<file path="src/rtl/prog_pkg.sv">
// Shared definitions for the program-memory loader: opcode map, load FSM
// encoding and the instruction word layout.
package prog_pkg;

    // Opcode map (upper nibble of an instruction word)
    localparam logic [3:0] OP_NOP       = 4'b0000;
    localparam logic [3:0] OP_ADD       = 4'b0001;
    localparam logic [3:0] OP_SUB       = 4'b0010;
    localparam logic [3:0] OP_OUT       = 4'b0011;
    localparam logic [3:0] OP_IN        = 4'b0100;
    localparam logic [3:0] OP_LOAD      = 4'b0101;
    localparam logic [3:0] OP_MAX_LEGAL = 4'b0101;

    // Load FSM states
    typedef enum logic [1:0] {
        IDLE    = 2'd0,
        HI_HELD = 2'd1,
        FULL    = 2'd2
    } load_state_e;

    // Instruction word: opcode nibble in [7:4], operand nibble in [3:0]
    typedef struct packed {
        logic [3:0] opcode;
        logic [3:0] operand;
    } instr_word_t;

    // True when the opcode nibble is part of the defined instruction set
    function automatic logic is_legal_op(input logic [3:0] op);
        return op <= OP_MAX_LEGAL;
    endfunction

endpackage

</file>
<file path="src/rtl/prog_mem_array.sv">
// DEPTH x DW register array: synchronous write, registered read port that
// holds its last value when not read, synchronous clear of contents and read data.
module prog_mem_array #(
    parameter int unsigned DEPTH = 8,
    parameter int unsigned AW    = 3,
    parameter int unsigned DW    = 8
) (
    input  logic          clk,
    input  logic          clr,
    input  logic          we,
    input  logic [AW-1:0] waddr,
    input  logic [DW-1:0] wdata,
    input  logic          rd_en,
    input  logic [AW-1:0] raddr,
    output logic [DW-1:0] rdata
);

    logic [DW-1:0] mem_q [DEPTH];
    logic [DW-1:0] mem_d [DEPTH];
    logic [DW-1:0] rdata_q;
    logic [DW-1:0] rdata_d;

    // Next contents and next read data
    always_comb begin
        mem_d   = mem_q;
        rdata_d = rdata_q;
        if (we) begin
            mem_d[waddr] = wdata;
        end
        if (rd_en) begin
            rdata_d = mem_q[raddr];
        end
    end

    // Storage and read register; clear wipes every word back to NOP
    always_ff @(posedge clk) begin
        if (clr) begin
            for (int i = 0; i < int'(DEPTH); i++) begin
                mem_q[i] <= '0;
            end
            rdata_q <= '0;
        end else begin
            mem_q   <= mem_d;
            rdata_q <= rdata_d;
        end
    end

    assign rdata = rdata_q;

endmodule

</file>
<file path="src/rtl/prog_mem_loader.sv">
// Program-memory responder: assembles keyboard nibbles into instruction words
// in load mode and serves 1-cycle-latency fetches in run mode.
// Optional build macro PROG_MEM_OPCODE_CHECK_EN: illegal opcode nibbles are
// stored as NOP and flagged on the sticky bad_op output.
module prog_mem_loader
    import prog_pkg::*;
#(
    parameter int unsigned DEPTH = 8,
    parameter int unsigned AW    = $clog2(DEPTH),
    parameter int unsigned DW    = 8
) (
    input  logic          clk1,
    input  logic          MainClear,
    input  logic          load_en,
    input  logic [3:0]    kbd,
    input  logic          kbd_valid,
    input  logic          fetch_req,
    input  logic [AW-1:0] fetch_addr,
    output logic          fetch_valid,
    output logic [DW-1:0] instr,
    output logic [AW-1:0] wr_ptr,
    output logic          load_done,
    output logic          nib_pending
`ifdef PROG_MEM_OPCODE_CHECK_EN
    ,
    output logic          bad_op
`endif
);

    localparam logic [1:0] ST_IDLE    = IDLE;
    localparam logic [1:0] ST_HI_HELD = HI_HELD;
    localparam logic [1:0] ST_FULL    = FULL;

    logic [1:0]    state_q, state_d;
    logic [3:0]    hi_q, hi_d;
    logic [AW-1:0] wr_ptr_q, wr_ptr_d;
    logic          load_done_q, load_done_d;
    logic          nib_pending_q, nib_pending_d;
    logic          fetch_valid_q, fetch_valid_d;
`ifdef PROG_MEM_OPCODE_CHECK_EN
    logic          bad_op_q, bad_op_d;
`endif

    logic          mem_we;
    instr_word_t   mem_wdata;
    logic          rd_en;

    // Load FSM, write pointer and fetch handshake next-state logic
    always_comb begin
        state_d       = state_q;
        hi_d          = hi_q;
        wr_ptr_d      = wr_ptr_q;
        mem_we        = 1'b0;
        mem_wdata     = '0;
`ifdef PROG_MEM_OPCODE_CHECK_EN
        bad_op_d      = bad_op_q;
`endif
        case (state_q)
            ST_IDLE: begin
                if (load_en && kbd_valid && !load_done_q) begin
                    hi_d    = kbd;
`ifdef PROG_MEM_OPCODE_CHECK_EN
                    if (!is_legal_op(kbd)) begin
                        hi_d     = OP_NOP;
                        bad_op_d = 1'b1;
                    end
`endif
                    state_d = ST_HI_HELD;
                end
            end
            ST_HI_HELD: begin
                // Without load_en the opcode nibble is simply held
                if (load_en && kbd_valid) begin
                    mem_we            = 1'b1;
                    mem_wdata.opcode  = hi_q;
                    mem_wdata.operand = kbd;
                    wr_ptr_d          = wr_ptr_q + AW'(1);
                    state_d           = (wr_ptr_q == AW'(DEPTH - 1)) ? ST_FULL : ST_IDLE;
                end
            end
            ST_FULL: begin
                state_d = ST_FULL;
            end
            default: begin
                state_d = ST_IDLE;
            end
        endcase
        load_done_d   = (state_d == ST_FULL);
        nib_pending_d = (state_d == ST_HI_HELD);
        // Load mode wins over a fetch request
        rd_en         = fetch_req && !load_en;
        fetch_valid_d = rd_en;
    end

    // State and output registers with synchronous clear
    always_ff @(posedge clk1) begin
        if (MainClear) begin
            state_q       <= ST_IDLE;
            hi_q          <= '0;
            wr_ptr_q      <= '0;
            load_done_q   <= 1'b0;
            nib_pending_q <= 1'b0;
            fetch_valid_q <= 1'b0;
`ifdef PROG_MEM_OPCODE_CHECK_EN
            bad_op_q      <= 1'b0;
`endif
        end else begin
            state_q       <= state_d;
            hi_q          <= hi_d;
            wr_ptr_q      <= wr_ptr_d;
            load_done_q   <= load_done_d;
            nib_pending_q <= nib_pending_d;
            fetch_valid_q <= fetch_valid_d;
`ifdef PROG_MEM_OPCODE_CHECK_EN
            bad_op_q      <= bad_op_d;
`endif
        end
    end

    prog_mem_array #(
        .DEPTH (DEPTH),
        .AW    (AW),
        .DW    (DW)
    ) u_mem (
        .clk   (clk1),
        .clr   (MainClear),
        .we    (mem_we),
        .waddr (wr_ptr_q),
        .wdata (mem_wdata),
        .rd_en (rd_en),
        .raddr (fetch_addr),
        .rdata (instr)
    );

    assign fetch_valid = fetch_valid_q;
    assign wr_ptr      = wr_ptr_q;
    assign load_done   = load_done_q;
    assign nib_pending = nib_pending_q;
`ifdef PROG_MEM_OPCODE_CHECK_EN
    assign bad_op      = bad_op_q;
`endif

endmodule

</file>
<file path="config.mk">
export PLATFORM = asap7
export DESIGN_NAME = prog_mem_loader
export DESIGN_NICKNAME = d
export VERILOG_FILES = /design/src/rtl/prog_pkg.sv /design/src/rtl/prog_mem_array.sv /design/src/rtl/prog_mem_loader.sv
export SDC_FILE = /design/constraint.sdc
export NUM_CORES = 1
export LEC_CHECK = 0
export ABC_AREA = 1
export BUFFER_PORTS_ARGS = -buffer_cell BUFx2_ASAP7_75t_R
export CAP_MARGIN = 20
export CORE_MARGIN = 0.5
export CORE_UTILIZATION = 34
export CORNER = TC
export CTS_CLUSTER_DIAMETER = 10
export DETAILED_ROUTE_END_ITERATION = 12
export GPL_ROUTABILITY_DRIVEN = 1
export GPL_TIMING_DRIVEN = 0
export PLACE_DENSITY_LB_ADDON = 0.2
export SLEW_MARGIN = 20
export SYNTH_ARGS = -nofsm -noshare
export SYNTH_HDL_FRONTEND = slang
export SYNTH_SLANG_ARGS = --single-unit
</file>
<file path="constraint.sdc">
# times in ps, capacitances in fF
create_clock -name clk1 -period 310 [get_ports clk1]
set_input_delay 15.5 -clock clk1 [delete_from_list [all_inputs] [get_ports clk1]]
set_output_delay 15.5 -clock clk1 [all_outputs]
set_load 0.5 [all_outputs]
</file>
== Word level (Yosys, flattened, before mapping) ==
Index checks and enable logic that the tools add are counted.

* Register bits after elaboration: 84

* Add/sub/neg operators: 1
* Order comparisons: 3
* Eq/ne operators: 5
* Muxes and demuxes: 14
* Bitwise gates (word level): 2
* Reduce and logical (&&, ||, !) cells: 9

{| class="wikitable"
|+ Operator list
! cell !! number
|-
| 64-bit bitwise mux || 1
|-
| 8-bit two-way mux || 5
|-
| 8-bit binary-select mux with 3-bit select || 1
|-
| 8-bit demux with 3-bit select || 1
|-
| 4-bit >= comparator (second input constant) || 2
|-
| 3-bit NOT with 4-bit output || 2
|-
| 2-bit two-way mux || 3
|-
| 2-bit one-hot mux with 3 select lines || 1
|-
| 2-bit by 1-bit equality test with 1-bit output (second input constant) || 2
|-
| 2-bit equality test (second input constant) || 2
|-
| 1-bit logical AND || 4
|-
| 4-bit by 1-bit less-than comparator with 1-bit output (second input constant) || 1
|-
| 2-bit AND reduction || 2
|-
| 3-bit by 1-bit adder with 3-bit output (second input constant) || 1
|-
| 3-bit equality test (second input constant) || 1
|-
| 1-bit logical NOT || 2
|-
| 2-bit logical NOT || 1
|-
| 1-bit two-way mux || 2
|}

== Longest topological paths before layout ==
Gate-level depths: netlist of the first run.

* Depth after elaboration: 6
* Mapped depth: 8
* Mapped depth without buffers: 6

== By module ==
Synthesis of the first run repeated with hierarchy kept, for this count alone.

* Cells, all modules: 507
* Area total of the unflattened synthesis: 67.272 um^2

{| class="wikitable"
|+ Modules (own cells, without submodules)
! module !! instances !! cells each !! area an instance (um^2)
|-
| prog_mem_array || 1 || 436 || 58.568
|-
| prog_mem_loader || 1 || 71 || 8.704
|}

== Worst setup path before layout of the first run ==
No wires, ideal clock.

* Kind: register to register
* From: register state_q[1]
* To: register u_mem.mem_q[23] in the netlist's numbering
* Arrival time: 250.9 ps
* Data required time: 301.9 ps
* Setup slack: 51.0 ps
* Cell stages (with the launch flop): 8
* Period minus slack after synthesis: 259.0 ps
* Cell sequence: DFFHQNx1 > INVx5 > NOR2x2 > NAND2x2 > NOR2x2 > BUFx12f > NAND3x1 > AOI21x1

* Cells in the longest elaborated chain, start to end: 3
* Elaborated cells between the ends (all ways): 4

{| class="wikitable"
|+ RTL lines
! what !! RTL line !! RTL
|-
| from (decl) || prog_mem_loader.sv:34 || <nowiki>logic [1:0] state_q, state_d;</nowiki>
|-
| from (signal assigned) || prog_mem_loader.sv:108 || <nowiki>state_q <= state_d;</nowiki>
|-
| 2-bit by 1-bit equality test with 1-bit output * || prog_mem_loader.sv:58 || <nowiki>case (state_q)</nowiki>
|-
| 8-bit two-way mux || prog_mem_loader.sv:58 ||
|-
| 64-bit bitwise mux || prog_mem_array.sv:28 || <nowiki>mem_d[waddr] = wdata;</nowiki>
|-
| to (signal assigned) || prog_mem_array.sv:43 || <nowiki>mem_q <= mem_d;</nowiki>
|-
| to (decl) || prog_mem_array.sv:18 || <nowiki>logic [DW-1:0] mem_q [DEPTH];</nowiki>
|}

Every way passes the cells marked *; elsewhere a longest branch is shown, timed or not.
A chain may end at the register's enable or synchronous reset.

== Worst setup path after layout of the first run ==
* From: register state_q[1]
* To: register u_mem.mem_q[33] in the netlist's numbering

The elaborated chain is that of the path after synthesis.

==> results of run 1 <==
cells in the mapped netlist:
cell type / n / share of area, %
NAND2x1: 46 / 5.7
NOR2x1: 38 / 4.7
NOR3x1: 2 / 0.45
BUFx3: 8 / 0.98
NOR2x2: 9 / 1.8
AOI21x1: 110 / 18
INVx1: 49 / 3.0
OAI21x1: 44 / 7.2
AOI211x1: 1 / 0.25
OR3x1: 1 / 0.12
AO21x1: 42 / 5.2
BUFx2: 29 / 3.0
AND2x2: 5 / 0.61
DFFHQNx1: 82 / 34
INVx2: 1 / 0.082
INVx5: 1 / 0.14
NAND2x2: 3 / 0.61
BUFx5: 1 / 0.16
AND3x1: 1 / 0.12
NAND3x1: 56 / 13
OA21x2: 7 / 1.0
BUFx12f: 2 / 0.74
flip-flops by register name, summed over array words and instances (netlist names):
register,cells
fetch_valid,1
hi_q,4
u_mem.rdata,8
wr_ptr,3
state_q,2
u_mem.mem_q,64
tightest hold or removal path: cells and delay by family:
family,cells,cell delay (ps)
buffers and inverters,3,50
AOI/OAI and AO/OA,1,22
final timing paths:
check,start,to,cells after the start
setup / recovery,state_q[1],u_mem.mem_q[33],7
hold / removal,kbd[2],hi_q[2],4
setup reg to reg,state_q[1],u_mem.mem_q[33],7
hold reg to reg,u_mem.mem_q[4],u_mem.mem_q[4],1
metal layers:
metal | global-route usage (%) | vias up | share of wire, %
M1 | - | 1877 | -
M2 | 20.4 | 2691 | 44
M3 | 17.0 | 160 | 50
M4 | 2.17 | 10 | 5.0
M5 | 1.03 | 0 | 0.68
M6 | 0 | 0 | 0
M7 | 0 | - | 0
kinds of logic after synthesis:
group	Yosys count	share of synthesized area [%]
buf+inv	91	8.09
compound gates	204	31.6
simple gates	161	26.7
flops	82	33.6
stage by stage:
step / instance area, sq um / hold slack (ps) / power (mW) / cells
2_1_floorplan: 71.2 / 23.9 / 0.384 / 538
3_3_place_gp: 75.8 / 44.4 / 0.399 / 665
3_5_place_dp: 75.8 / 44.4 / 0.399 / 665
4_1_cts: 78.9 / 2.99 / 0.640 / 692
5_1_grt: 78.9 / 0.647 / 0.652 / 692
6_report: 78.9 / 5.49 / 0.636 / 692
power breakdown:
| group | internal [mW] | total, mW | switching, mW |
|---|---|---|---|
| clock | 0.138 | 0.249 | 0.111 |
| combinational | 0.0212 | 0.0685 | 0.0472 |
| sequential | 0.315 | 0.319 | 0.00303 |
final cells by class:
class	count	area, sq um
fillers	1013	127
multi-input cells	365	41.5
flip-flops and latches	82	23.9
plain buffers	40	3.46
well taps	106	3.09
repair buffers	32	2.33
inverters	51	2.30
clock buffers	15	2.20
clock inverters	1	0.0729
==> flow_metrics.py, run 1 <==
metrics = {
    "floorplanning": {
        "coreArea_sq_um": 206,
        "die_h_um": 15.5,
        "dieArea_sq_um": 239,
        "dieWidth_um": 15.5,
        "start_util_pct": 34.5,
        "ios": 26,
        "num_rows": 53,
    },
    "setup_path": {
        "cp.arrival_ps": 345,
        "crit_slowest_cell": "DFFHQNx1",
        "crit_chain": "INVx5, NOR2x2, NAND2x2, NOR2x2, BUFx12f, NAND3x1, AOI21x1",
        "r2r_slack_ps": 23,
        "cpPeakStageDelay_ps": 70,
        "cp-start-kind": "flop",
        "critPathTopFamily": "simple AND/OR/NAND/NOR gates",
        "cp.required_ps": 368,
        "cp_max_fo": 10,
        "cpMostUsedCell": "NOR2x2",
        "cp-end-kind": "flop",
        "crit_type": "reg2reg",
        "path_buf_inv": 2,
    },
    "synthesis": {
        "synth_cells": 538,
        "ys_ff_latch": 82,
        "syn_area_sq_um": 71.2,
        "syn_area_per_cell_sq_um": 0.132,
        "yosysSeqAreaShare_pct": 33.6,
        "yosys.cell_types.count": 22,
        "yosys_warnings": 1,
        "synth_nets": 550,
    },
    "cts": {
        "htree_levels": 3,
        "tritoncts": "built",
        "clockBufferDepth": 2,
        "postCtsSetupBuffers": 0,
        "ctsHoldBuffers": 11,
        "cts_resized": 0,
        "clk_pin_slew_ps": 26,
        "cts_sinks": 82,
        "numCtsBuffers": 9,
        "cts_root_buf": "BUFx4",
        "clock_latency_ps": 66,
    },
    "sta": {
        "fin_crit_sh_pct": 92.7,
        "setup_tns_ps": 0,
        "tightest_slew_ps": 119,
        "clock.fmax_mhz": 3480,
        "relSlewSlack_pct": 62.8,
        "finClkSkew_ps": 4.77,
        "rsz0062_at_grt": "false",
        "setup_slack_ps": 22.6,
        "hold_viol": 0,
        "period_needed_ps": 287,
        "finalSetupViolations": 0,
        "drv_slew": 0,
    },
    "routing": {
        "wl_per_cell_um": 2.33,
        "wl_m2_um": 713,
        "first_pass_iters": 2,
        "drt-total-wl_um": 1610,
        "drcViolationCount": 0,
        "avgViaCountPerCell": 6.85,
        "vias": 4738,
        "drtAntennaViolNets": 0,
        "drt_iter0_drc": 49,
        "wl_m4_um": 80,
        "routed-wl-m3_um": 809,
    },
    "global_route": {
        "grt_pass1_wl_um": 2440,
        "grt_usage_pct": 8.40,
        "gr-total-overflow": 0,
        "grt_max_degree": 14,
        "grt_pass1_vias": 4333,
    },
    "final_layout": {
        "final_nets": 593,
        "final_common_cell": "AOI21x1",
        "drive_gt1_share_pct": 19.5,
        "final_cell_mix": "AOI21x1 (110), DFFHQNx1 (82), BUFx2 (61)",
        "fin_util_pct": 38.2,
        "diodes": 0,
        "synthToLayoutAreaGrowth_pct": 10.8,
    },
    "placement": {
        "dpl_worst_slack_ps": 28.2,
        "dpl.hpwl_um": 1180,
        "place_congestion": 0.545,
        "io_buffers": 21,
    },
    "power": {
        "power_density_nw_per_um2": 8060,
        "leakage_nw": 64.3,
        "ir_worst_vdd_v": 0.00282,
    },
    "worst_hold_path": {
        "worstHoldPathType": "in2reg",
    },
    "outcome": {
        "status": "completed",
    },
    "run": {
        "drv_cap": 0,
    },
}
Note: power is estimated with default switching activity, not from simulation.
==> run 2: changes to the inputs <==
- CORE_UTILIZATION: 34 -> 63
- CTS_BUF_LIST: default -> BUFx2_ASAP7_75t_R BUFx4_ASAP7_75t_R BUFx8_ASAP7_75t_R
==> flow_metrics.py, run 2 (synthesis gave the netlist of run 1 again) <==
metrics = {
    "setup_path": {
        "crit_slowest_cell": "DFFHQNx1",
        "cp_max_fo": 10,
        "cpMostUsedCell": "NOR2x2",
        "cpPeakStageDelay_ps": 74,
        "cp-start-kind": "flop",
        "crit_type": "reg2reg",
        "crit_chain": "INVx5, NOR2x2, NAND2x2, NOR2x2, BUFx12f, NAND3x1, AOI21x1",
        "cp.required_ps": 372,
        "cp.arrival_ps": 350,
        "cp-end-kind": "flop",
    },
    "final_layout": {
        "final_common_cell": "AOI21x1",
        "largest_register_ffs": 64,
        "largest-register": "u_mem.mem_q",
        "diodes": 0,
        "drive_gt1_share_pct": 20.1,
        "synthToLayoutAreaGrowth_pct": 8.74,
        "n_fill_cell": 598,
        "final_nets": 600,
        "final_cell_mix": "AOI21x1 (110), DFFHQNx1 (82), BUFx2 (78)",
        "fin_util_pct": 69.5,
        "finalNonFillerCells": 669,
    },
    "routing": {
        "avgViaCountPerCell": 7.38,
        "drt_iter0_drc": 80,
        "wl_per_cell_um": 2.16,
        "drtAntennaViolNets": 0,
        "drcViolationCount": 0,
        "drt-total-wl_um": 1450,
        "vias": 4940,
        "first_pass_iters": 4,
    },
    "sta": {
        "finalSetupViolations": 0,
        "setup_slack_ps": 21.7,
        "drv_slew": 0,
        "finClkSkew_ps": 6.54,
        "period_needed_ps": 288,
        "tightest_slew_ps": 116,
        "hold_viol": 0,
        "relSlewSlack_pct": 63.8,
        "rsz0062_at_grt": "false",
        "fin_crit_sh_pct": 93.0,
        "clock.fmax_mhz": 3470,
        "setup_tns_ps": 0,
    },
    "global_route": {
        "grt_pass1_wl_um": 2320,
        "grt_usage_pct": 13.9,
        "gr-total-overflow": 0,
        "grt_max_degree": 13,
        "grt_pass1_vias": 4593,
    },
    "floorplanning": {
        "coreArea_sq_um": 111,
        "ios": 26,
        "die_h_um": 11.6,
        "dieWidth_um": 11.6,
        "num_rows": 39,
        "dieArea_sq_um": 135,
        "start_util_pct": 63.9,
    },
    "placement": {
        "dp.cells": 637,
        "dpl_worst_slack_ps": 31.6,
        "place_congestion": 0.587,
        "io_buffers": 21,
        "dpl.hpwl_um": 1050,
    },
    "power": {
        "leakage_nw": 63.0,
        "ir_worst_vdd_v": 0.00306,
        "power_density_nw_per_um2": 6950,
    },
    "cts": {
        "tritoncts": "built",
        "cts_root_buf": "BUFx2",
        "clockBufferDepth": 2,
        "cts_resized": 0,
        "numCtsBuffers": 9,
        "cts_sinks": 82,
        "clock_latency_ps": 67,
        "htree_levels": 3,
        "clk_pin_slew_ps": 39,
    },
    "worst_hold_path": {
        "worstHoldPathType": "in2reg",
    },
    "outcome": {
        "status": "completed",
    },
    "run": {
        "drv_cap": 0,
    },
}
run 2: cell count changes in the layout (fill, tap and decap cells not counted):
cell	before	now
BUFx4	9	0
BUFx8	0	1
INVx3	1	0
INVx2	1	3
BUFx10	3	0
BUFx24	1	0
INVx4	0	1
BUFx4f	2	0
BUFx2	61	78
run 2: metrics by stage:
step	total power, mW	area (sq um)	hold slack, ps
floorplan	0.384	71.2	23.9
finish	0.539	77.4	5.18
detailed placement	0.397	75.0	44.2
CTS	0.538	77.4	3.71
global route	0.552	77.4	4.70
global placement	0.397	75.0	43.7
run 2: report_power, final:
group          leakage (nW)  switching (mW)  internal [mW]
combinational          43.9          0.0471         0.0225
sequential             18.0         0.00303          0.315
clock                  1.13           0.105         0.0463
total                  63.0           0.155          0.383
run 2: critical path, delay by kind of cell (launching register included):
family / cells / cell delay [ps]
and+or+nand+nor: 4 / 136
buffers and inverters: 2 / 53
AOI/OAI and AO/OA: 1 / 13
DFF: 1 / 74
run 2: area by class of cell:
class,count,area [sq um],share of cell area (%)
clock buffer,11,0.904,1.17
multi-input combinational,365,41.5,53.6
timing repair buffer,39,2.84,3.67
inverter,51,2.30,2.97
clock inverter,3,0.204,0.264
buffer,40,3.46,4.46
sequential,82,23.9,30.9
tap,78,2.27,2.94
run 2: final timing paths:
kind	depth (start not counted)	start	to	slack [ps]
setup reg to reg	7	state_q[1]	u_mem.mem_q[32]	22
hold reg to reg	1	u_mem.mem_q[5]	u_mem.mem_q[5]	54
hold / removal	6	fetch_addr[1]	u_mem.rdata[6]	5
setup / recovery	7	state_q[1]	u_mem.mem_q[32]	22
run 2: per-layer routing:
| layer | vias to the layer above | GRT usage, % | wire, um |
|---|---|---|---|
| M4 | 23 | 2.55 | 125 |
| M3 | 248 | 29.0 | 748 |
| M5 | 0 | 3.12 | 20 |
| M7 | - | 0 | 0 |
| M6 | 0 | 0 | 0 |
| M2 | 2780 | 32.7 | 554 |
| M1 | 1889 | - | - |
run 2: repair_timing:
item | CTS | global route
setup endpoints to repair | 0 | 0
hold buffers | 18 | 0
setup buffers | 0 | 0
hold endpoints to repair | 30 | 0
==> run 3: changes to the inputs <==
- CORE_ASPECT_RATIO: default -> 0.6
==> flow_metrics.py, run 3 (synthesis gave the netlist of run 1 again) <==
metrics = {
    "outcome": {
        "status": "completed",
    },
    "sta": {
        "drv_slew": 0,
        "relSlewSlack_pct": 61.1,
        "finalSetupViolations": 0,
        "finClkSkew_ps": 4.62,
        "setup_tns_ps": 0,
        "fin_crit_sh_pct": 93.6,
        "period_needed_ps": 290,
        "tightest_slew_ps": 124,
        "rsz0062_at_grt": "false",
        "hold_viol": 0,
        "clock.fmax_mhz": 3450,
    },
    "placement": {
        "place_congestion": 0.570,
        "dpl.hpwl_um": 1120,
        "io_buffers": 21,
    },
    "routing": {
        "wl_per_cell_um": 2.29,
        "drt_iter0_drc": 68,
        "drt-total-wl_um": 1480,
        "wl_m4_um": 158,
        "avgViaCountPerCell": 7.64,
        "drtAntennaViolNets": 0,
        "vias": 4936,
        "drcViolationCount": 0,
        "wl_m2_um": 595,
        "first_pass_iters": 3,
        "routed-wl-m3_um": 702,
    },
    "cts": {
        "numCtsBuffers": 9,
        "clockBufferDepth": 2,
        "cts_sinks": 82,
        "clock_latency_ps": 65,
        "cts_root_buf": "BUFx4",
        "tritoncts": "built",
        "htree_levels": 3,
        "clk_pin_slew_ps": 28,
        "cts_resized": 0,
    },
    "global_route": {
        "gr-total-overflow": 0,
        "grt_max_degree": 15,
        "grt_pass1_vias": 4474,
        "grt_pass1_wl_um": 2330,
        "grt_usage_pct": 14.0,
    },
    "floorplanning": {
        "dieArea_sq_um": 136,
        "num_rows": 30,
        "dieWidth_um": 14.7,
        "coreArea_sq_um": 111,
        "start_util_pct": 64.3,
        "die_h_um": 9.24,
        "ios": 26,
    },
    "setup_path": {
        "crit_type": "reg2reg",
        "cp_max_fo": 10,
        "cp-end-kind": "flop",
        "crit_chain": "INVx5, NOR2x2, NAND2x2, NOR2x2, BUFx12f, NAND3x1, AOI21x1",
        "cp.required_ps": 369,
        "cpPeakStageDelay_ps": 72,
        "cp.arrival_ps": 349,
        "cpMostUsedCell": "NOR2x2",
        "cp-start-kind": "flop",
        "crit_slowest_cell": "DFFHQNx1",
    },
    "power": {
        "switchingPower_mw": 0.168,
        "power_density_nw_per_um2": 7530,
        "p_comb_share_pct": 11.8,
        "ir_worst_vdd_v": 0.00238,
        "leakage_nw": 63.2,
        "pwr-share-seq_pct": 55.0,
        "internal_power_mw": 0.412,
        "p_clk_share_pct": 33.3,
        "sw_frac_of_total_pct": 28.9,
        "totalPowerFinal_mw": 0.579,
    },
    "final_layout": {
        "diodes": 0,
        "final_common_cell": "AOI21x1",
        "multi_input_area_sq_um": 41.5,
        "ff_latch_area_sq_um": 23.9,
        "largest_register_ffs": 64,
        "n_fill_cell": 583,
        "drive_gt1_share_pct": 19.5,
        "largest-register": "u_mem.mem_q",
        "final_cell_mix": "AOI21x1 (110), DFFHQNx1 (82), BUFx2 (62)",
        "final_nets": 593,
        "synthToLayoutAreaGrowth_pct": 8.03,
    },
    "worst_hold_path": {
        "worstHoldPathType": "in2reg",
    },
    "run": {
        "drv_cap": 0,
    },
}
==> run 3: path summary, 6_finish.rpt <==
check | startpoint | to | slack [ps] | cells after the start
worst max-delay path | state_q[1] | u_mem.mem_q[23] | 20 | 7
worst min-delay path | load_en | state_q[0] | 1 | 4
worst max register to register | state_q[1] | u_mem.mem_q[23] | 20 | 7
worst min register to register | u_mem.mem_q[4] | u_mem.mem_q[4] | 55 | 1
==> run 3: per-layer routing <==
| layer | share of wire, % | vias up | track usage [%] |
|---|---|---|---|
| M7 | 0 | - | 0 |
| M6 | 0 | 0 | 0 |
| M5 | 1.5 | 0 | 2.50 |
| M4 | 11 | 34 | 3.77 |
| M3 | 47 | 282 | 26.7 |
| M2 | 40 | 2743 | 35.2 |
| M1 | - | 1877 | - |
==> run 3: repair_timing <==
| item | CTS | global route |
|---|---|---|
| setup buffers | 0 | 0 |
| hold buffers | 11 | 0 |
| hold endpoints to repair | 10 | 0 |
| endpoints found under the setup margin | 0 | 0 |
==> run 3: critical path, delay by kind of cell (launching register included) <==
kind            cells  cell delay [ps]
simple gates        4              135
buf+inv             2               54
compound gates      1               14
flops               1               72
==> run 3: cell type report <==
type	count	share of cell area, %
inverter	51	2.99
timing repair buffer	32	3.03
clock inverter	5	0.607
tap	60	2.27
multi-input combinational	365	54.0
clock buffer	11	1.52
sequential	82	31.1
buffer	40	4.49
==> run 3: per-stage QoR <==
| stage | worst slack (ps) | hold slack (ps) | area [sq um] | util, % | std cells |
|---|---|---|---|---|---|
| 2_1_floorplan | 51.0 | 23.9 | 71.2 | - | 538 |
| 5_1_grt | 11.8 | 2.32 | 76.9 | 69.5 | 646 |
| 4_1_cts | 21.8 | 0.293 | 76.9 | 69.5 | 646 |
| 6_report | 19.8 | 1.14 | 76.9 | 69.5 | 646 |
| 3_5_place_dp | 30.5 | 44.7 | 74.5 | 67.3 | 619 |
| 3_3_place_gp | 30.5 | 43.9 | 74.5 | 67.3 | 619 |
==> run 3: power groups by stage <==
stage,Sequential (mW),Combinational [mW],Clock (mW)
after floorplan,0.332,0.0523,0
after detailed placement,0.332,0.0652,0
after global placement,0.332,0.0646,0
final,0.318,0.0681,0.193
after CTS,0.319,0.0676,0.192
after global routing,0.319,0.0710,0.201
